==> src/rtl/crtc_dmac_pkg.sv <==
// Shared definitions for the CRTC row-fetch DMA controller:
// register selects, mode/status bit positions and FSM state encoding.
package crtc_dmac_pkg;

    localparam logic [1:0] REG_ADR  = 2'd0;
    localparam logic [1:0] REG_CNT  = 2'd1;
    localparam logic [1:0] REG_MODE = 2'd2;

    localparam int MODE_EN_BIT     = 0;
    localparam int MODE_AUTO_BIT   = 7;
    localparam int STAT_BUSREQ_BIT = 0;
    localparam int STAT_TC_BIT     = 3;
    localparam int STAT_EN_BIT     = 4;

    typedef enum logic [1:0] {
        ST_IDLE = 2'd0,
        ST_REQ  = 2'd1,
        ST_ADDR = 2'd2,
        ST_XFER = 2'd3
    } state_e;

endpackage

==> src/rtl/crtc_dmac_regs.sv <==
// CPU-visible register file: base address/count behind a shared byte pointer,
// mode register, sticky TC flag with read-to-clear, and enable rising-edge detect.
module crtc_dmac_regs
    import crtc_dmac_pkg::*;
#(
    parameter int ADR_W = 16,
    parameter int CNT_W = 14
) (
    input  logic             clk,
    input  logic             reset_n,
    input  logic             io_we,
    input  logic             io_re,
    input  logic [1:0]       io_adr,
    input  logic [7:0]       io_wdata,
    output logic [7:0]       io_rdata,
    input  logic             busreq,
    input  logic             tc_set,
    input  logic             en_clr,
    input  logic [ADR_W-1:0] cur_adr,
    input  logic [CNT_W-1:0] cur_cnt,
    output logic [ADR_W-1:0] base_adr,
    output logic [CNT_W-1:0] base_cnt,
    output logic             enable,
    output logic             autoload,
    output logic             en_rise
);

    logic [ADR_W-1:0] base_adr_q, base_adr_d;
    logic [CNT_W-1:0] base_cnt_q, base_cnt_d;
    logic             byte_ff_q, byte_ff_d;
    logic             enable_q, enable_d;
    logic             autoload_q, autoload_d;
    logic             tc_flag_q, tc_flag_d;
    logic [7:0]       io_rdata_q, io_rdata_d;

    logic        ptr_acc;
    logic        wr_mode;
    logic        rd_mode;
    logic [15:0] cur_adr16;
    logic [15:0] cur_cnt16;

    assign cur_adr16 = 16'(cur_adr);
    assign cur_cnt16 = 16'(cur_cnt);

    assign ptr_acc = (io_we | io_re) & ((io_adr == REG_ADR) | (io_adr == REG_CNT));
    assign wr_mode = io_we & (io_adr == REG_MODE);
    assign rd_mode = io_re & (io_adr == REG_MODE);
    assign en_rise = wr_mode & io_wdata[MODE_EN_BIT] & ~enable_q;

    always_comb begin
        base_adr_d = base_adr_q;
        base_cnt_d = base_cnt_q;
        byte_ff_d  = byte_ff_q;
        enable_d   = enable_q;
        autoload_d = autoload_q;
        tc_flag_d  = tc_flag_q;
        io_rdata_d = io_rdata_q;

        if (io_we && io_adr == REG_ADR) begin
            if (byte_ff_q) base_adr_d[ADR_W-1:8] = io_wdata[ADR_W-9:0];
            else           base_adr_d[7:0]       = io_wdata;
        end
        // Upper count byte keeps only the bits that fit the count field.
        if (io_we && io_adr == REG_CNT) begin
            if (byte_ff_q) base_cnt_d[CNT_W-1:8] = io_wdata[CNT_W-9:0];
            else           base_cnt_d[7:0]       = io_wdata;
        end

        if (ptr_acc) byte_ff_d = ~byte_ff_q;

        if (wr_mode) begin
            byte_ff_d  = 1'b0;
            enable_d   = io_wdata[MODE_EN_BIT];
            autoload_d = io_wdata[MODE_AUTO_BIT];
        end else if (en_clr) begin
            enable_d = 1'b0;
        end

        if (io_re) begin
            case (io_adr)
                REG_ADR:  io_rdata_d = byte_ff_q ? cur_adr16[15:8] : cur_adr16[7:0];
                REG_CNT:  io_rdata_d = byte_ff_q ? cur_cnt16[15:8] : cur_cnt16[7:0];
                REG_MODE: begin
                    io_rdata_d                  = 8'h00;
                    io_rdata_d[STAT_TC_BIT]     = tc_flag_q;
                    io_rdata_d[STAT_EN_BIT]     = enable_q;
                    io_rdata_d[STAT_BUSREQ_BIT] = busreq;
                end
                default:  io_rdata_d = 8'h00;
            endcase
        end

        // A terminal count landing on the clearing read wins.
        if (tc_set)       tc_flag_d = 1'b1;
        else if (rd_mode) tc_flag_d = 1'b0;
    end

    always_ff @(posedge clk or negedge reset_n) begin
        if (!reset_n) begin
            base_adr_q <= '0;
            base_cnt_q <= '0;
            byte_ff_q  <= 1'b0;
            enable_q   <= 1'b0;
            autoload_q <= 1'b0;
            tc_flag_q  <= 1'b0;
            io_rdata_q <= 8'h00;
        end else begin
            base_adr_q <= base_adr_d;
            base_cnt_q <= base_cnt_d;
            byte_ff_q  <= byte_ff_d;
            enable_q   <= enable_d;
            autoload_q <= autoload_d;
            tc_flag_q  <= tc_flag_d;
            io_rdata_q <= io_rdata_d;
        end
    end

    assign base_adr = base_adr_q;
    assign base_cnt = base_cnt_q;
    assign enable   = enable_q;
    assign autoload = autoload_q;
    assign io_rdata = io_rdata_q;

endmodule

==> src/rtl/crtc_dmac.sv <==
// Single-channel DMA for CRTC character-row fetch: bus handshake FSM,
// current address/count, and autoload at terminal count.
//
//   state   | meaning
//   IDLE    | no bus ownership, waiting for enable & drq
//   REQ     | busreq raised, waiting for busack
//   ADDR    | ram_adr driven, waiting RD_LAT cycles for read data
//   XFER    | dack (and tc on last byte), advance address/count
module crtc_dmac
    import crtc_dmac_pkg::*;
#(
    parameter int ADR_W  = 16,
    parameter int CNT_W  = 14,
    parameter int RD_LAT = 1
) (
    input  logic             clk,
    input  logic             reset_n,
    input  logic             io_we,
    input  logic             io_re,
    input  logic [1:0]       io_adr,
    input  logic [7:0]       io_wdata,
    output logic [7:0]       io_rdata,
    input  logic             drq,
    output logic             dack,
    output logic             tc,
    output logic             busreq,
    input  logic             busack,
    output logic [ADR_W-1:0] ram_adr,
    input  logic [7:0]       ram_data_in,
    output logic [7:0]       ram_data_out
);

    localparam logic [1:0] LAT_LOAD = 2'(RD_LAT - 1);

    state_e           state_q, state_d;
    logic [1:0]       lat_q, lat_d;
    logic             busreq_q, busreq_d;
    logic             dack_q, dack_d;
    logic             tc_q, tc_d;
    logic [ADR_W-1:0] cur_adr_q, cur_adr_d;
    logic [CNT_W-1:0] cur_cnt_q, cur_cnt_d;

    logic [ADR_W-1:0] base_adr;
    logic [CNT_W-1:0] base_cnt;
    logic             enable;
    logic             autoload;
    logic             en_rise;
    logic             tc_set;
    logic             en_clr;

    assign tc_set = (state_q == ST_XFER) & tc_q;
    assign en_clr = tc_set & ~autoload;

    crtc_dmac_regs #(
        .ADR_W (ADR_W),
        .CNT_W (CNT_W)
    ) u_regs (
        .clk      (clk),
        .reset_n  (reset_n),
        .io_we    (io_we),
        .io_re    (io_re),
        .io_adr   (io_adr),
        .io_wdata (io_wdata),
        .io_rdata (io_rdata),
        .busreq   (busreq_q),
        .tc_set   (tc_set),
        .en_clr   (en_clr),
        .cur_adr  (cur_adr_q),
        .cur_cnt  (cur_cnt_q),
        .base_adr (base_adr),
        .base_cnt (base_cnt),
        .enable   (enable),
        .autoload (autoload),
        .en_rise  (en_rise)
    );

    always_comb begin
        state_d   = state_q;
        lat_d     = lat_q;
        dack_d    = 1'b0;
        tc_d      = 1'b0;
        cur_adr_d = cur_adr_q;
        cur_cnt_d = cur_cnt_q;

        case (state_q)
            ST_IDLE: begin
                if (enable && drq) state_d = ST_REQ;
            end
            ST_REQ: begin
                if (!enable || !drq) begin
                    state_d = ST_IDLE;
                end else if (busack) begin
                    state_d = ST_ADDR;
                    lat_d   = LAT_LOAD;
                end
            end
            ST_ADDR: begin
                // Losing the grant abandons this fetch; the same byte is retried.
                if (!busack) begin
                    state_d = ST_REQ;
                end else if (lat_q == 2'd0) begin
                    state_d = ST_XFER;
                    dack_d  = 1'b1;
                    tc_d    = (cur_cnt_q == '0);
                end else begin
                    lat_d = lat_q - 2'd1;
                end
            end
            ST_XFER: begin
                cur_adr_d = cur_adr_q + ADR_W'(1);
                cur_cnt_d = cur_cnt_q - CNT_W'(1);
                if (tc_q) begin
                    state_d = ST_IDLE;
                    if (autoload) begin
                        cur_adr_d = base_adr;
                        cur_cnt_d = base_cnt;
                    end
                end else if (drq && enable && busack) begin
                    state_d = ST_ADDR;
                    lat_d   = LAT_LOAD;
                end else begin
                    state_d = ST_IDLE;
                end
            end
            default: state_d = ST_IDLE;
        endcase

        if (en_rise) begin
            cur_adr_d = base_adr;
            cur_cnt_d = base_cnt;
        end

        busreq_d = (state_d != ST_IDLE);
    end

    always_ff @(posedge clk or negedge reset_n) begin
        if (!reset_n) begin
            state_q   <= ST_IDLE;
            lat_q     <= 2'd0;
            busreq_q  <= 1'b0;
            dack_q    <= 1'b0;
            tc_q      <= 1'b0;
            cur_adr_q <= '0;
            cur_cnt_q <= '0;
        end else begin
            state_q   <= state_d;
            lat_q     <= lat_d;
            busreq_q  <= busreq_d;
            dack_q    <= dack_d;
            tc_q      <= tc_d;
            cur_adr_q <= cur_adr_d;
            cur_cnt_q <= cur_cnt_d;
        end
    end

    assign busreq       = busreq_q;
    assign dack         = dack_q;
    assign tc           = tc_q;
    assign ram_adr      = cur_adr_q;
    assign ram_data_out = dack_q ? ram_data_in : 8'h00;

endmodule

==> config.mk <==
export PLATFORM = ihp-sg13g2
export DESIGN_NAME = crtc_dmac
export DESIGN_NICKNAME = d
export VERILOG_FILES = /design/src/rtl/crtc_dmac_pkg.sv /design/src/rtl/crtc_dmac_regs.sv /design/src/rtl/crtc_dmac.sv
export SDC_FILE = /design/constraint.sdc
export NUM_CORES = 1
export LEC_CHECK = 0
export ABC_AREA = 1
export BUFFER_PORTS_ARGS = -buffer_cell sg13g2_buf_2
export CORE_ASPECT_RATIO = 1.25
export CORE_MARGIN = 22
export CORE_UTILIZATION = 50
export CTS_BUF_LIST = sg13g2_buf_8 sg13g2_buf_16
export CTS_CLUSTER_SIZE = 5
export DETAILED_ROUTE_END_ITERATION = 10
export GPL_TIMING_DRIVEN = 0
export PLACE_DENSITY = 0.72
export SYNTH_ARGS = -nofsm -noshare
export SYNTH_HDL_FRONTEND = slang
export SYNTH_HIERARCHICAL = 1
export SYNTH_SLANG_ARGS = --single-unit
==> constraint.sdc <==
create_clock -name clk -period 1.5 [get_ports clk]
set_input_delay 0.075 -clock clk [delete_from_list [all_inputs] [get_ports clk]]
set_output_delay 0.075 -clock clk [all_outputs]
set_load 0.05 [all_outputs]
==> ihp-sg13g2_excerpts/config.mk <==
# From ihp-sg13g2/config.mk (excerpt)
# A value set with ?= is a default, which the design's own settings replace.
export DONT_USE_CELLS += \
sg13g2_lgcp_1 \
sg13g2_sighold \
sg13g2_slgcp_1 \
sg13g2_dfrbp_2
export CORE_MARGIN ?= 17.5
export PLACE_DENSITY ?= 0.65
export MIN_ROUTING_LAYER    ?= Metal2
export MAX_ROUTING_LAYER    ?= Metal5
==> ihp-sg13g2_excerpts/tech.lef <==
# From ihp-sg13g2/lef/sg13g2_tech.lef (excerpt)
LAYER Metal1
  TYPE ROUTING ;
  DIRECTION HORIZONTAL ;
  PITCH 0.42 ;
  WIDTH 0.16 ;
END Metal1
LAYER Metal2
  TYPE ROUTING ;
  DIRECTION VERTICAL ;
  PITCH 0.48 ;
  WIDTH 0.20 ;
END Metal2
LAYER Metal3
  TYPE ROUTING ;
  DIRECTION HORIZONTAL ;
  PITCH 0.42 ;
  WIDTH 0.20 ;
END Metal3
LAYER Metal4
  TYPE ROUTING ;
  DIRECTION VERTICAL ;
  PITCH 0.48 ;
  WIDTH 0.20 ;
END Metal4
LAYER Metal5
  TYPE ROUTING ;
  DIRECTION HORIZONTAL ;
  PITCH 0.42 ;
  WIDTH 0.20 ;
END Metal5
# From ihp-sg13g2/lef/sg13g2_stdcell.lef (excerpt)
SITE CoreSite
  CLASS CORE ;
  SIZE 0.48 BY 3.78 ;
END CoreSite
==> ihp-sg13g2_excerpts/setRC.tcl <==
# From ihp-sg13g2/setRC.tcl (excerpt)
# Resistance in kohm and capacitance in pF, per um of wire. Final timing uses extracted values instead.
set_layer_rc -layer Metal2 -resistance 2.53519E-03 -capacitance 1.69121E-04
set_layer_rc -layer Metal3 -resistance 1.54329E-03 -capacitance 1.82832E-04
set_layer_rc -layer Metal4 -resistance 6.31424E-04 -capacitance 1.66454E-04
set_layer_rc -layer Metal5 -resistance 6.84051E-04 -capacitance 8.57431E-05
set_wire_rc -signal -resistance 2.07259E-03 -capacitance 1.73072E-04
set_wire_rc -clock -resistance 2.48603E-03 -capacitance 1.44812E-04
==> ihp-sg13g2_excerpts/cells.lib <==
/* Excerpt of the cell library that the flow read, with its values unchanged. Cells: for some kinds
   of gate, the type with the most instances after synthesis of run 1. Some cells of the worst setup
   path after synthesis of run 1 are included. Some of that path's arcs have their delay table, with
   only the index points near the path's slews and loads. The other tables are samples, cut to their
   first index points. Other cells, attributes and tables are omitted. */
/* ihp-sg13g2/lib/sg13g2_stdcell_typ_1p20V_25C.lib */
library (sg13g2_stdcell_typ_1p20V_25C) {
  delay_model : table_lookup;
  capacitive_load_unit (1,pf);
  leakage_power_unit : "1pW";
  time_unit : "1ns";
  voltage_unit : "1V";
  input_threshold_pct_fall : 50;
  input_threshold_pct_rise : 50;
  nom_temperature : 25;
  nom_voltage : 1.2;
  output_threshold_pct_fall : 50;
  output_threshold_pct_rise : 50;
  slew_lower_threshold_pct_fall : 20;
  slew_lower_threshold_pct_rise : 20;
  slew_upper_threshold_pct_fall : 80;
  slew_upper_threshold_pct_rise : 80;
  operating_conditions (sg13g2_stdcell_typ_1p20V_25C) {
    process : 1;
    temperature : 25;
    voltage : 1.2;
  }
  power_lut_template (POWER_7x7ds1) {
    variable_1 : input_transition_time;
    variable_2 : total_output_net_capacitance;
  }
  lu_table_template (TIMING_DELAY_7x7ds1) {
    variable_1 : input_net_transition;
    variable_2 : total_output_net_capacitance;
  }
  power_lut_template (passive_POWER_7x1ds1) {
    variable_1 : input_transition_time;
  }
  cell (sg13g2_a21oi_1) {
    area : 9.072;
    cell_leakage_power : 114.477;
    pin (Y) {
      direction : "output";
      function : "!((A1*A2)+B1)";
    }
    pin (A1) {
      direction : "input";
      capacitance : 0.00301392;
    }
    pin (A2) {
      direction : "input";
      capacitance : 0.00304949;
    }
    pin (B1) {
      direction : "input";
      capacitance : 0.00287829;
    }
  }
  cell (sg13g2_dfrbpq_1) {
    area : 48.9888;
    cell_leakage_power : 510.516;
    pin (Q) {
      direction : "output";
      function : "IQ";
      timing () {
        related_pin : "CLK";
        timing_sense : non_unate;
        timing_type : rising_edge;
        cell_rise (TIMING_DELAY_7x7ds1) {
          index_1 ("0.0186, 0.0966, 0.174");
          index_2 ("0.039, 0.0648");
          values ( \
            "0.264872, 0.336742", \
            "0.303134, 0.374646", \
            "0.328671, 0.400172" \
          );
        }
      }
    }
    pin (CLK) {
      direction : "input";
      capacitance : 0.00276968;
      internal_power () {
        rise_power (passive_POWER_7x1ds1) {
          index_1 ("0.0186, 0.0966, 0.174");
          values ( \
            "0.0110468, 0.0106605, 0.0106869" \
          );
        }
      }
    }
    pin (D) {
      direction : "input";
      capacitance : 0.00141962;
    }
    pin (RESET_B) {
      direction : "input";
      capacitance : 0.00508666;
    }
    ff (IQ,IQN) {
      clear : "RESET_B'";
      clocked_on : "CLK";
      next_state : "D";
    }
  }
  cell (sg13g2_inv_1) {
    area : 5.4432;
    cell_leakage_power : 63.0032;
    pin (Y) {
      direction : "output";
      function : "!(A)";
    }
    pin (A) {
      direction : "input";
      capacitance : 0.00286745;
    }
  }
  cell (sg13g2_nand2_1) {
    area : 7.2576;
    cell_leakage_power : 81.2456;
    pin (Y) {
      direction : "output";
      function : "!(A*B)";
      timing () {
        related_pin : "A";
        timing_sense : negative_unate;
        timing_type : combinational;
        cell_rise (TIMING_DELAY_7x7ds1) {
          index_1 ("0.0186, 0.0966");
          index_2 ("0.001, 0.0234");
          values ( \
            "0.022718, 0.0868603", \
            "0.0437056, 0.129513" \
          );
        }
      }
    }
    pin (A) {
      direction : "input";
      capacitance : 0.00288593;
    }
    pin (B) {
      direction : "input";
      capacitance : 0.00297812;
    }
  }
  cell (sg13g2_nand2_2) {
    area : 10.8864;
    pin (Y) {
      direction : "output";
      function : "!(A*B)";
      timing () {
        related_pin : "B";
        timing_sense : negative_unate;
        timing_type : combinational;
        cell_fall (TIMING_DELAY_7x7ds1) {
          index_1 ("0.174, 0.3294");
          index_2 ("0.001, 0.0468");
          values ( \
            "0.0707263, 0.201703", \
            "0.0874377, 0.253501" \
          );
        }
      }
    }
    pin (A) {
      direction : "input";
      capacitance : 0.00559162;
    }
    pin (B) {
      direction : "input";
      capacitance : 0.00571313;
    }
  }
  cell (sg13g2_nand4_1) {
    area : 10.8864;
    pin (Y) {
      direction : "output";
      function : "!(A*B*C*D)";
      timing () {
        related_pin : "A";
        timing_sense : negative_unate;
        timing_type : combinational;
        cell_fall (TIMING_DELAY_7x7ds1) {
          index_1 ("0.0966, 0.174");
          index_2 ("0.001, 0.0234, 0.039");
          values ( \
            "0.0832838, 0.269501, 0.392465", \
            "0.101703, 0.302745, 0.426483" \
          );
        }
      }
    }
    pin (A) {
      direction : "input";
      capacitance : 0.00287103;
    }
    pin (B) {
      direction : "input";
      capacitance : 0.00301034;
    }
    pin (C) {
      direction : "input";
      capacitance : 0.00302907;
    }
    pin (D) {
      direction : "input";
      capacitance : 0.00299934;
    }
  }
  cell (sg13g2_nor3_2) {
    area : 16.3296;
    pin (Y) {
      direction : "output";
      function : "!(A+B+C)";
      timing () {
        related_pin : "C";
        timing_sense : negative_unate;
        timing_type : combinational;
        cell_rise (TIMING_DELAY_7x7ds1) {
          index_1 ("0.0186, 0.0966, 0.174, 0.3294, 0.6408");
          index_2 ("0.001, 0.0468");
          values ( \
            "0.0462979, 0.253526", \
            "0.0695274, 0.282839", \
            "0.0837911, 0.313448", \
            "0.103388, 0.372808", \
            "0.131708, 0.469908" \
          );
        }
      }
    }
    pin (A) {
      direction : "input";
      capacitance : 0.00575969;
    }
    pin (B) {
      direction : "input";
      capacitance : 0.0057518;
    }
    pin (C) {
      direction : "input";
      capacitance : 0.00557185;
    }
  }
  cell (sg13g2_o21ai_1) {
    area : 9.072;
    cell_leakage_power : 126.64;
    pin (Y) {
      direction : "output";
      function : "!((A1+A2)*B1)";
      internal_power () {
        related_pin : "B1";
        rise_power (POWER_7x7ds1) {
          index_1 ("0.0186, 0.0966");
          index_2 ("0.001, 0.0234, 0.039");
          values ( \
            "0.00172614, 0.00224959, 0.00224182", \
            "0.00156982, 0.00200902, 0.00204874" \
          );
        }
      }
    }
    pin (A1) {
      direction : "input";
      capacitance : 0.00337155;
    }
    pin (A2) {
      direction : "input";
      capacitance : 0.0033406;
    }
    pin (B1) {
      direction : "input";
      capacitance : 0.00320963;
    }
  }
}
After elaboration in Yosys (flattened, before gate mapping)
Index checks and enable logic that the tools add are counted.

word-level totals
  bits in registers = 79
  input port bits = 24

cells by class
  mux-type cells = 39
  bitwise gates (word level) = 12
  add/sub/neg operators = 3
  reduce and logical (&&, ||, !) cells = 22
  equality and inequality tests = 11

operators with widths
  operator                                                               number
  16-bit 2-to-1 mux                                                      4
  14-bit 2-to-1 mux                                                      4
  2-bit 2-to-1 mux                                                       13
  8-bit 2-to-1 mux                                                       3
  8-bit case mux with 3 select lines                                     1
  16-bit by 1-bit adder with 16-bit output (second input constant)       1
  14-bit zero test                                                       1
  14-bit by 1-bit subtractor with 14-bit output (second input constant)  1
  1-bit 2-to-1 mux                                                       12
  2-bit != test (second input constant)                                  5
  2-bit nonzero test                                                     5
  2-bit case mux with 4 select lines                                     1
  2-bit AND reduction                                                    4
  1-bit AND                                                              7
  7-bit AND reduction                                                    1
  2-bit == test (second input constant)                                  3
  2-bit zero test                                                        3
  2-bit case mux with 3 select lines                                     1
  2-bit by 1-bit == test with 1-bit output (second input constant)       2
  1-bit logical AND                                                      4
  1-bit inverter                                                         3
  3-bit nonzero test                                                     1
  1-bit zero test                                                        2
  2-bit by 1-bit != test with 1-bit output (second input constant)       1
  other kinds (3)                                                        4

Longest topological paths before layout
Gate-level depths: netlist of run 1.

  depth after elaboration = 6
  mapped depth = 11
  depth with buffers taken out = 11

Cells and area by module
The synthesis of run 1 kept the hierarchy.

by module, submodules not included
  module          times used  area an instance (um^2)  cells an instance  sequential area each (um^2)
  crtc_dmac       1           3889.8                   277                1812.6
  crtc_dmac_regs  1           3556.2                   227                2057.5

Least setup slack after synthesis of run 1
OpenSTA, ideal clock, no wires.

  path kind = flip-flop to flip-flop
  from = reg cur_adr_q[0], in the netlist ram_adr[0]
  to = reg cur_adr_q[15], in the netlist ram_adr[15]
  path buffers = 0
  data required time = 1.380 ns
  arrival time = 1.485 ns
  path slack = -0.105 ns
  cell stages (with the launch flop) = 12
  path through = dfrbpq_1 nand2_2 nor3_2 nand4_1 nor3_2 nand4_1 nor3_2 nand2_1 nand2_1 nand3_1 nand2_1 nand2_1

between the ends
  word-level cells in the longest chain between the ends = 5

RTL lines
  what                                          line              RTL
  start, declared                               crtc_dmac.sv:40   logic [ADR_W-1:0] cur_adr_q, cur_adr_d;
  start signal, assigned                        crtc_dmac.sv:151  cur_adr_q <= cur_adr_d;
  16-bit by 1-bit adder with 16-bit output (*)  crtc_dmac.sv:110  cur_adr_d = cur_adr_q + ADR_W'(1);
  16-bit 2-to-1 mux                             crtc_dmac.sv:114  if (autoload) begin
  16-bit 2-to-1 mux (*)                         crtc_dmac.sv:112  if (tc_q) begin
  16-bit 2-to-1 mux (*)                         crtc_dmac.sv:85   case (state_q)
  16-bit 2-to-1 mux (*)                         crtc_dmac.sv:128  if (en_rise) begin

Mark *: on every way between the ends. The rest lies on a longest branch, timed or not. The select of a mux whose other input is x is not followed.
A chain may end at the register's enable or synchronous reset.

Worst setup path in the final report of run 1
  from = reg cur_adr_q[2], in the netlist ram_adr[2]
  to = reg cur_adr_q[14], in the netlist ram_adr[14]

Same word-level chain as after synthesis.

Use of the excerpt's cells after synthesis of run 1
cells by type
  cell type         number  area of all instances (um^2)
  nand2_1           95      689.5
  dfrbpq_1          79      3870.1
  o21ai_1           79      716.7
  inv_1             64      348.4
  a21oi_1           33      299.4
  nor3_2            4       65.3
  nand4_1           4       43.5
  nand2_2           2       21.8
  other types (20)  144     1391.4
  all cells         504     7446.1

Worst setup path after synthesis of run 1, arc by arc
OpenSTA, ideal clock, no wires.

launch
  path kind = flip-flop to flip-flop
  launch clock arrival = 0.0000 ns

arcs
  cell type  pins      edge in and out  input slew (ns)  load (pF)  cell delay (ns)  output arrival (ns)
  dfrbpq_1   CLK to Q  rise to rise     0.0000           0.0618     0.3193           0.3193
  nand2_2    B to Y    rise to fall     0.2570           0.0112     0.1132           0.4325
  nor3_2     C to Y    fall to rise     0.0818           0.0113     0.1127           0.5452
  nand4_1    A to Y    rise to fall     0.1142           0.0082     0.1485           0.6937
  nor3_2     C to Y    fall to rise     0.1560           0.0139     0.1442           0.8379
  nand4_1    A to Y    rise to fall     0.1393           0.0163     0.2261           1.0640
  nor3_2     C to Y    fall to rise     0.2361           0.0145     0.1641           1.2281
  nand2_1    A to Y    rise to fall     0.1539           0.0028     0.0731           1.3012
  nand2_1    A to Y    fall to rise     0.0607           0.0029     0.0405           1.3417
  nand3_1    A to Y    rise to fall     0.0568           0.0028     0.0681           1.4098
  nand2_1    A to Y    fall to rise     0.0551           0.0029     0.0389           1.4487
  nand2_1    A to Y    rise to fall     0.0324           0.0014     0.0361           1.4848

end of the path
  arrival time = 1.4848 ns
  data required time = 1.3803 ns
  path slack = -0.1045 ns

==> impl_metrics.yaml, run 1 <==
timing:
  maxSlewHeadroom_pct: 88.7
  finalClockSkew_ns: 0.0164
  rsz0062_at_grt: "true"
  worst_slack_ns: 0.00172
  max_freq_ghz: 0.667
  post-route-period-util_pct: 99.9
  final_period_minus_worst_setup_slack_ns: 1.50
  worst_slew_pin_slew_ns: 0.283
  setup_viol: 0
  final-max-slew-violation-count: 0
  holdWs_ns: 0.0255
  timing.final.hold_violations: 0
  drv_fanout: 1
outcome:
  result_of_the_run: "complete, but fails checks"
  violations_in_the_final_reports: "fanout limit"
yosys:
  postSynthAreaPerCell_um2: 14.8
  synth-warning-count: 4
  ys_seq_elements: 79
  synthDistinctLibCells: 28
  synth_comb_area_leader: "simple AND/OR/NAND/NOR gates"
  multiplexer_area_fraction_after_synthesis_pct: 0
  post_synthesis_share_of_cell_area_spent_on_and_or_nand_and_nor_gates_pct: 22.7
  synth_nets: 528
  netlist_area_um2: 7450
  synth_compound_gate_area_share_pct: 16.2
  synth-xor-area-share_pct: 1.36
  post_synth_inst_count: 504
  sequential_element_share_of_the_synthesized_area_pct: 52.0
cells_and_area:
  multi_input_area_um2: 3020
  finish.instance_area_um2: 9310
  most_frequent_cells_in_the_layout: "sg13g2_nand2_1 (94), sg13g2_o21ai_1 (79), sg13g2_inv_1 (74), sg13g2_buf_2 (73), sg13g2_dfrbpq_1 (73)"
  area.growth.synth_to_final_pct: 25.0
  final_core_utilization_pct: 64.6
  num-nets-final: 664
  register_area_um2: 3880
  layout.cells.most_common: "sg13g2_nand2_1"
  antenna_cells_inserted: 0
  fillerInstances: 737
  drive_above_1_share_pct: 18.9
floorplanning:
  core-area_um2: 14400
  std_cell_rows: 35
  fp.dieArea_um2: 27600
  ios: 59
  die_h_um: 180
  initial_utilization_pct: 51.7
  die_w_um: 153
  tapcell.inserted: 0
placement:
  detailedPlacementHpwl_mm: 13.4
  place.port_buffers: 58
  post_dp_cell_area_um2: 8230
  gp_congestion: 0.565
  dp_slack_ns: -0.382
drt:
  drtIter0Drc: 219
  routed_wire_length_per_instance_um: 26.7
  wl_metal2_mm: 8.95
  metal4WireLength_mm: 1.39
  viasPerCell: 6.24
  drt_wl_total_mm: 17.4
  dr.pass1.iters: 4
  antenna_left: 0
  top_layer_used: "Metal5"
  dr_total_vias: 4071
  drcViolationCount: 0
  dr_wl_metal3_mm: 7.00
setup_path:
  critical_path.reg2reg.endpoint: "ram_adr[14]"
  crit_path_start_kind: "register"
  worst_r2r_startpoint: "ram_adr[2]"
  startpoint: "ram_adr[2]"
  critical_path.endpoint: "ram_adr[14]"
  worst-r2r-setup-slack_ns: 0.002
  worstPathRequired_ns: 1.66
  timing.critical_path.fanout_max: 4
  worst_ep_arrival_time_ns: 1.66
  element_type_at_the_critical_path_end: "register"
  r2r_cells: 10
  timing.setup.critical_path_class: "register to register"
clock_tree:
  clk_latency_worst_skew_pair_ns: 0.30
  cts.sink_count: 79
  root_buffer: "sg13g2_buf_8"
  clk_pin_slew_worst_paths_ns: 0.03
  clockBufferDepth: 2
  clock_tree.htree_level_count: 4
  cts_tree: "done"
  cts_inserted_buffers: 17
global_routing:
  globalRouteTotalUtil_pct: 8.51
  grt_max_degree: 17
  globalRouteOverflowTotal: 0
  initial_antenna_violation_count: 0
  grt_pass1_wl_mm: 26.4
  grt_pass1_vias: 3862
hold_path:
  worst_hold_path_type: "input port to register"
  min-delay-start: "busack"
power:
  cellLeakagePower_nw: 380
  design_power_total_mw: 7.59
  powerDensity_nw_per_um2: 815
  max-vdd-ir-drop_mv: 12.2
run:
  drv.max_cap_violation_count: 0
==> power by group <==
| group | internal, mW | switching, mW |
|---|---|---|
| Sequential | 3.59 | 0.303 |
| Clock | 1.62 | 0.729 |
| Combinational | 0.483 | 0.862 |
==> cells in the mapped netlist <==
library cell / number / area share [%]
sg13g2_nor2_2: 5 / 0.73
sg13g2_inv_1: 64 / 4.7
sg13g2_nor3_2: 4 / 0.88
sg13g2_nor4_1: 1 / 0.15
sg13g2_nand3b_1: 4 / 0.68
sg13g2_or2_1: 1 / 0.12
sg13g2_buf_1: 12 / 1.2
sg13g2_nand2_2: 2 / 0.29
sg13g2_and3_1: 1 / 0.17
sg13g2_o21ai_1: 79 / 9.6
sg13g2_nor3_1: 4 / 0.49
sg13g2_buf_8: 2 / 0.63
sg13g2_xnor2_1: 6 / 1.2
sg13g2_nor2_1: 33 / 3.2
sg13g2_a21o_1: 10 / 1.7
sg13g2_nand3_1: 26 / 3.2
sg13g2_and2_1: 1 / 0.12
sg13g2_buf_4: 4 / 0.78
sg13g2_a22oi_1: 6 / 0.87
sg13g2_xor2_1: 1 / 0.19
sg13g2_nand4_1: 4 / 0.58
sg13g2_nor2b_1: 6 / 0.73
sg13g2_nand2_1: 95 / 9.3
sg13g2_buf_2: 3 / 0.37
sg13g2_a21oi_1: 33 / 4.0
sg13g2_inv_4: 1 / 0.15
sg13g2_dfrbpq_1: 79 / 52
sg13g2_nand2b_1: 17 / 2.1
==> routing by layer <==
layer	track usage (%)	vias to the layer above
Metal1	-	1995
Metal2	22.6	1879
Metal3	11.9	187
Metal4	0.951	10
Metal5	0	-
==> worst max-delay path, cell delays in order (launching register included) <==
cell and delay [ns]:
sg13g2_dfrbpq_2 0.20, sg13g2_inv_4 0.04, sg13g2_nor3_2 0.14, sg13g2_nand4_1 0.19
sg13g2_nor3_2 0.13, sg13g2_nand4_1 0.13, sg13g2_buf_2 0.13, sg13g2_nor3_2 0.14
sg13g2_xor2_1 0.14, sg13g2_nor2_1 0.05, sg13g2_o21ai_1 0.08
==> area by class of cell <==
cell class | instances | area share (%)
clock inverters | 14 | 0.819
flip-flops and latches | 79 | 41.7
inverters | 65 | 3.98
plain buffers | 21 | 2.38
clock buffers | 17 | 8.05
repair buffers | 117 | 10.6
multi-input cells | 339 | 32.4
==> how the worst min path moves through the flow <==
stage                    endpoint  slack (ns)  cells past startpoint
3_3_place_gp             lat_q[1]        0.27                      1
4_1_cts                      dack       0.005                      3
6_report                     dack        0.03                      3
5_1_grt        u_regs/base_cnt[3]      0.0006                      3
3_5_place_dp             lat_q[1]        0.27                      1
2_1_floorplan              busreq        0.17                      0
==> cells by family (layout without fill, tap and decap cells) <==
group                  Yosys count  after routing
flip-flops                      79             79
XOR/XNOR                         7              7
AND/OR/NAND/NOR                204            204
AO/OA/AOI/OAI                  128            128
buffers and inverters           86            234
==> flip-flops by register name (all words and copies together), names as in the netlist <==
register          cells
ram_adr              16
u_regs/base_adr      16
cur_cnt_q            14
u_regs/base_cnt      14
u_regs/io_rdata       8
lat_q                 2
state_q               2
busreq                1
dack                  1
tc                    1
u_regs/autoload       1
u_regs/byte_ff_q      1
u_regs/enable         1
u_regs/tc_flag_q      1
==> metrics by stage <==
stage               std cells  setup TNS, ns
floorplan                 504        -0.0104
global placement          562         -0.865
detailed placement        596          -7.54
CTS                       640        -0.0613
global route              652         -0.325
finish                    652              0
==> repair_timing <==
item	4_1_cts	5_1_grt
hold buffers	0	1
endpoints found under the setup margin	17	25
endpoints found under the hold margin	0	1
pin swaps	10	14
gates resized for setup	6	16
setup buffers	13	12
No activity file was read; power rests on OpenSTA's default activity.
==> run 2: changes to the inputs <==
--- a/config.mk
+++ b/config.mk
@@ -14,7 +14,7 @@
 export CTS_CLUSTER_SIZE = 5
 export DETAILED_ROUTE_END_ITERATION = 10
 export GPL_TIMING_DRIVEN = 0
-export PLACE_DENSITY = 0.72
+export PLACE_DENSITY = 0.8
 export SYNTH_ARGS = -nofsm -noshare
 export SYNTH_HDL_FRONTEND = slang
 export SYNTH_HIERARCHICAL = 1
==> impl_metrics.yaml, run 2 (synthesis gave the netlist of run 1 again) <==
cells_and_area:
  layout.cells.most_common: "sg13g2_nand2_1"
  num-nets-final: 674
  antenna_cells_inserted: 0
  area.growth.synth_to_final_pct: 25.9
  drive_above_1_share_pct: 18.4
  final_core_utilization_pct: 65.0
  most_frequent_cells_in_the_layout: "sg13g2_nand2_1 (93), sg13g2_o21ai_1 (79), sg13g2_inv_1 (75), sg13g2_dfrbpq_1 (72), sg13g2_buf_2 (71)"
power:
  design_power_total_mw: 7.72
  powerDensity_nw_per_um2: 824
  max-vdd-ir-drop_mv: 12.9
  cellLeakagePower_nw: 392
setup_path:
  worstPathRequired_ns: 1.67
  worstPathCellList: "buf_1, buf_1, buf_1, buf_1, buf_1, buf_1, buf_1, buf_1, buf_1, buf_1, buf_1, buf_1, nand2b_1, nand3_1, nand2_2, nor2_1, nor2_1"
  critical_path.top_delay_family: "buffers and inverters"
  cpPeakStageDelay_ns: 0.21
  worst-path-buf-inv: 12
  cpMostUsedCell: "sg13g2_buf_1"
  timing.critical_path.fanout_max: 3
  worst_ep_arrival_time_ns: 1.72
  timing.setup.critical_path_class: "register to register"
  crit_path_start_kind: "register"
  slowest_library_cell_on_the_worst_path: "sg13g2_dfrbpq_2"
  element_type_at_the_critical_path_end: "register"
global_routing:
  grt_max_degree: 17
  initial_antenna_violation_count: 0
  grt_pass1_vias: 3829
  globalRouteTotalUtil_pct: 8.83
  globalRouteOverflowTotal: 0
  grt_pass1_wl_mm: 27.1
timing:
  drv_fanout: 1
  timing.final.hold_violations: 0
  holdWs_ns: 0.0265
  maxSlewHeadroom_pct: 89.2
  post-route-period-util_pct: 103
  setup_total_neg_slack_ns: -0.0513
  max_freq_ghz: 0.645
  worst_slew_pin_slew_ns: 0.270
  finalClockSkew_ns: 0.0113
  final-max-slew-violation-count: 0
  setup_viol: 2
  rsz0062_at_grt: "true"
  worst_slack_ns: -0.0493
  final_period_minus_worst_setup_slack_ns: 1.55
drt:
  metal4WireLength_mm: 1.66
  dr_wl_metal3_mm: 6.70
  drt_wl_total_mm: 18.2
  drcViolationCount: 0
  dr_total_vias: 4239
  top_layer_used: "Metal5"
  routed_wire_length_per_instance_um: 27.5
  wl_metal2_mm: 9.84
  drtIter0Drc: 398
  dr.pass1.iters: 4
  viasPerCell: 6.39
  antenna_left: 0
hold_path:
  worst_hold_path_type: "input port to register"
floorplanning:
  die_h_um: 180
  fp.dieArea_um2: 27600
  core-area_um2: 14400
  ios: 59
  std_cell_rows: 35
  die_w_um: 153
  initial_utilization_pct: 51.7
  tapcell.inserted: 0
clock_tree:
  cts.sink_count: 79
  cts_tree: "done"
  clk_latency_worst_skew_pair_ns: 0.30
  clockBufferDepth: 2
  clk_pin_slew_worst_paths_ns: 0.03
  root_buffer: "sg13g2_buf_8"
  clock_tree.htree_level_count: 4
  cts_inserted_buffers: 17
run:
  drv.max_cap_violation_count: 0
outcome:
  result_of_the_run: "complete, but fails checks"
  violations_in_the_final_reports: "fanout limit, setup timing"
placement:
  detailedPlacementHpwl_mm: 13.6
  gp_congestion: 0.550
  dp_slack_ns: -0.358
  place.port_buffers: 58
[run 2: cell types whose count changed in the layout (fill, tap and decap cells not counted), sizes merged]
cell / delta
buf: +10
inv: +1
[run 2: stage by stage]
step / instances / cell area (um2)
3_3_place_gp: 562 / 7980
5_1_grt: 663 / 9370
4_1_cts: 646 / 9210
6_report: 663 / 9370
2_1_floorplan: 504 / 7450
3_5_place_dp: 596 / 8230
[run 2: final cells by class]
type                       instances  area [um2]
inverter                          65         367
fill                             667        5040
timing repair buffer             127        1050
clock buffer                      17         749
buffer                            21         221
multi-input combinational        339        3020
sequential                        79        3880
clock inverter                    15        81.6
[run 2: what timing repair did]
action | 4_1_cts | 5_1_grt
setup buffers | 17 | 21
pin swaps | 12 | 15
endpoints found under the hold margin | 1 | 0
hold buffers | 1 | 0
setup endpoints to repair | 18 | 25
gates resized for setup | 4 | 17
[run 2: metal layers]
| layer | global-route usage (%) | up-vias |
|---|---|---|
| Metal1 | - | 2012 |
| Metal2 | 25.2 | 1953 |
| Metal3 | 11.3 | 270 |
| Metal4 | 0.574 | 4 |
| Metal5 | 0 | - |
[run 2: worst paths after layout]
| kind | from | to | slack (ns) | cells past startpoint |
|---|---|---|---|---|
| worst max register to register | ram_adr[2] | u_regs/io_rdata[2] | -0.05 | 17 |
| worst min-delay path | io_wdata[6] | u_regs/base_cnt[6] | 0.03 | 3 |
| max in group asynchronous | reset_n | u_regs/base_cnt[10] | 0.64 | 5 |
| worst min register to register | lat_q[1] | lat_q[1] | 0.28 | 1 |
| min in group asynchronous | reset_n | u_regs/base_cnt[5] | 0.13 | 2 |
| worst max-delay path | ram_adr[2] | u_regs/io_rdata[2] | -0.05 | 17 |
[run 2: power by group]
group	total, mW	switching, mW	internal [mW]
Combinational	1.47	0.932	0.539
Clock	2.35	0.729	1.62
Sequential	3.90	0.304	3.59
[run 2: tightest hold or removal path, stage by stage]
cell and delay [ns]:
sg13g2_buf_2 0.06, sg13g2_inv_1 0.08, sg13g2_o21ai_1 0.08
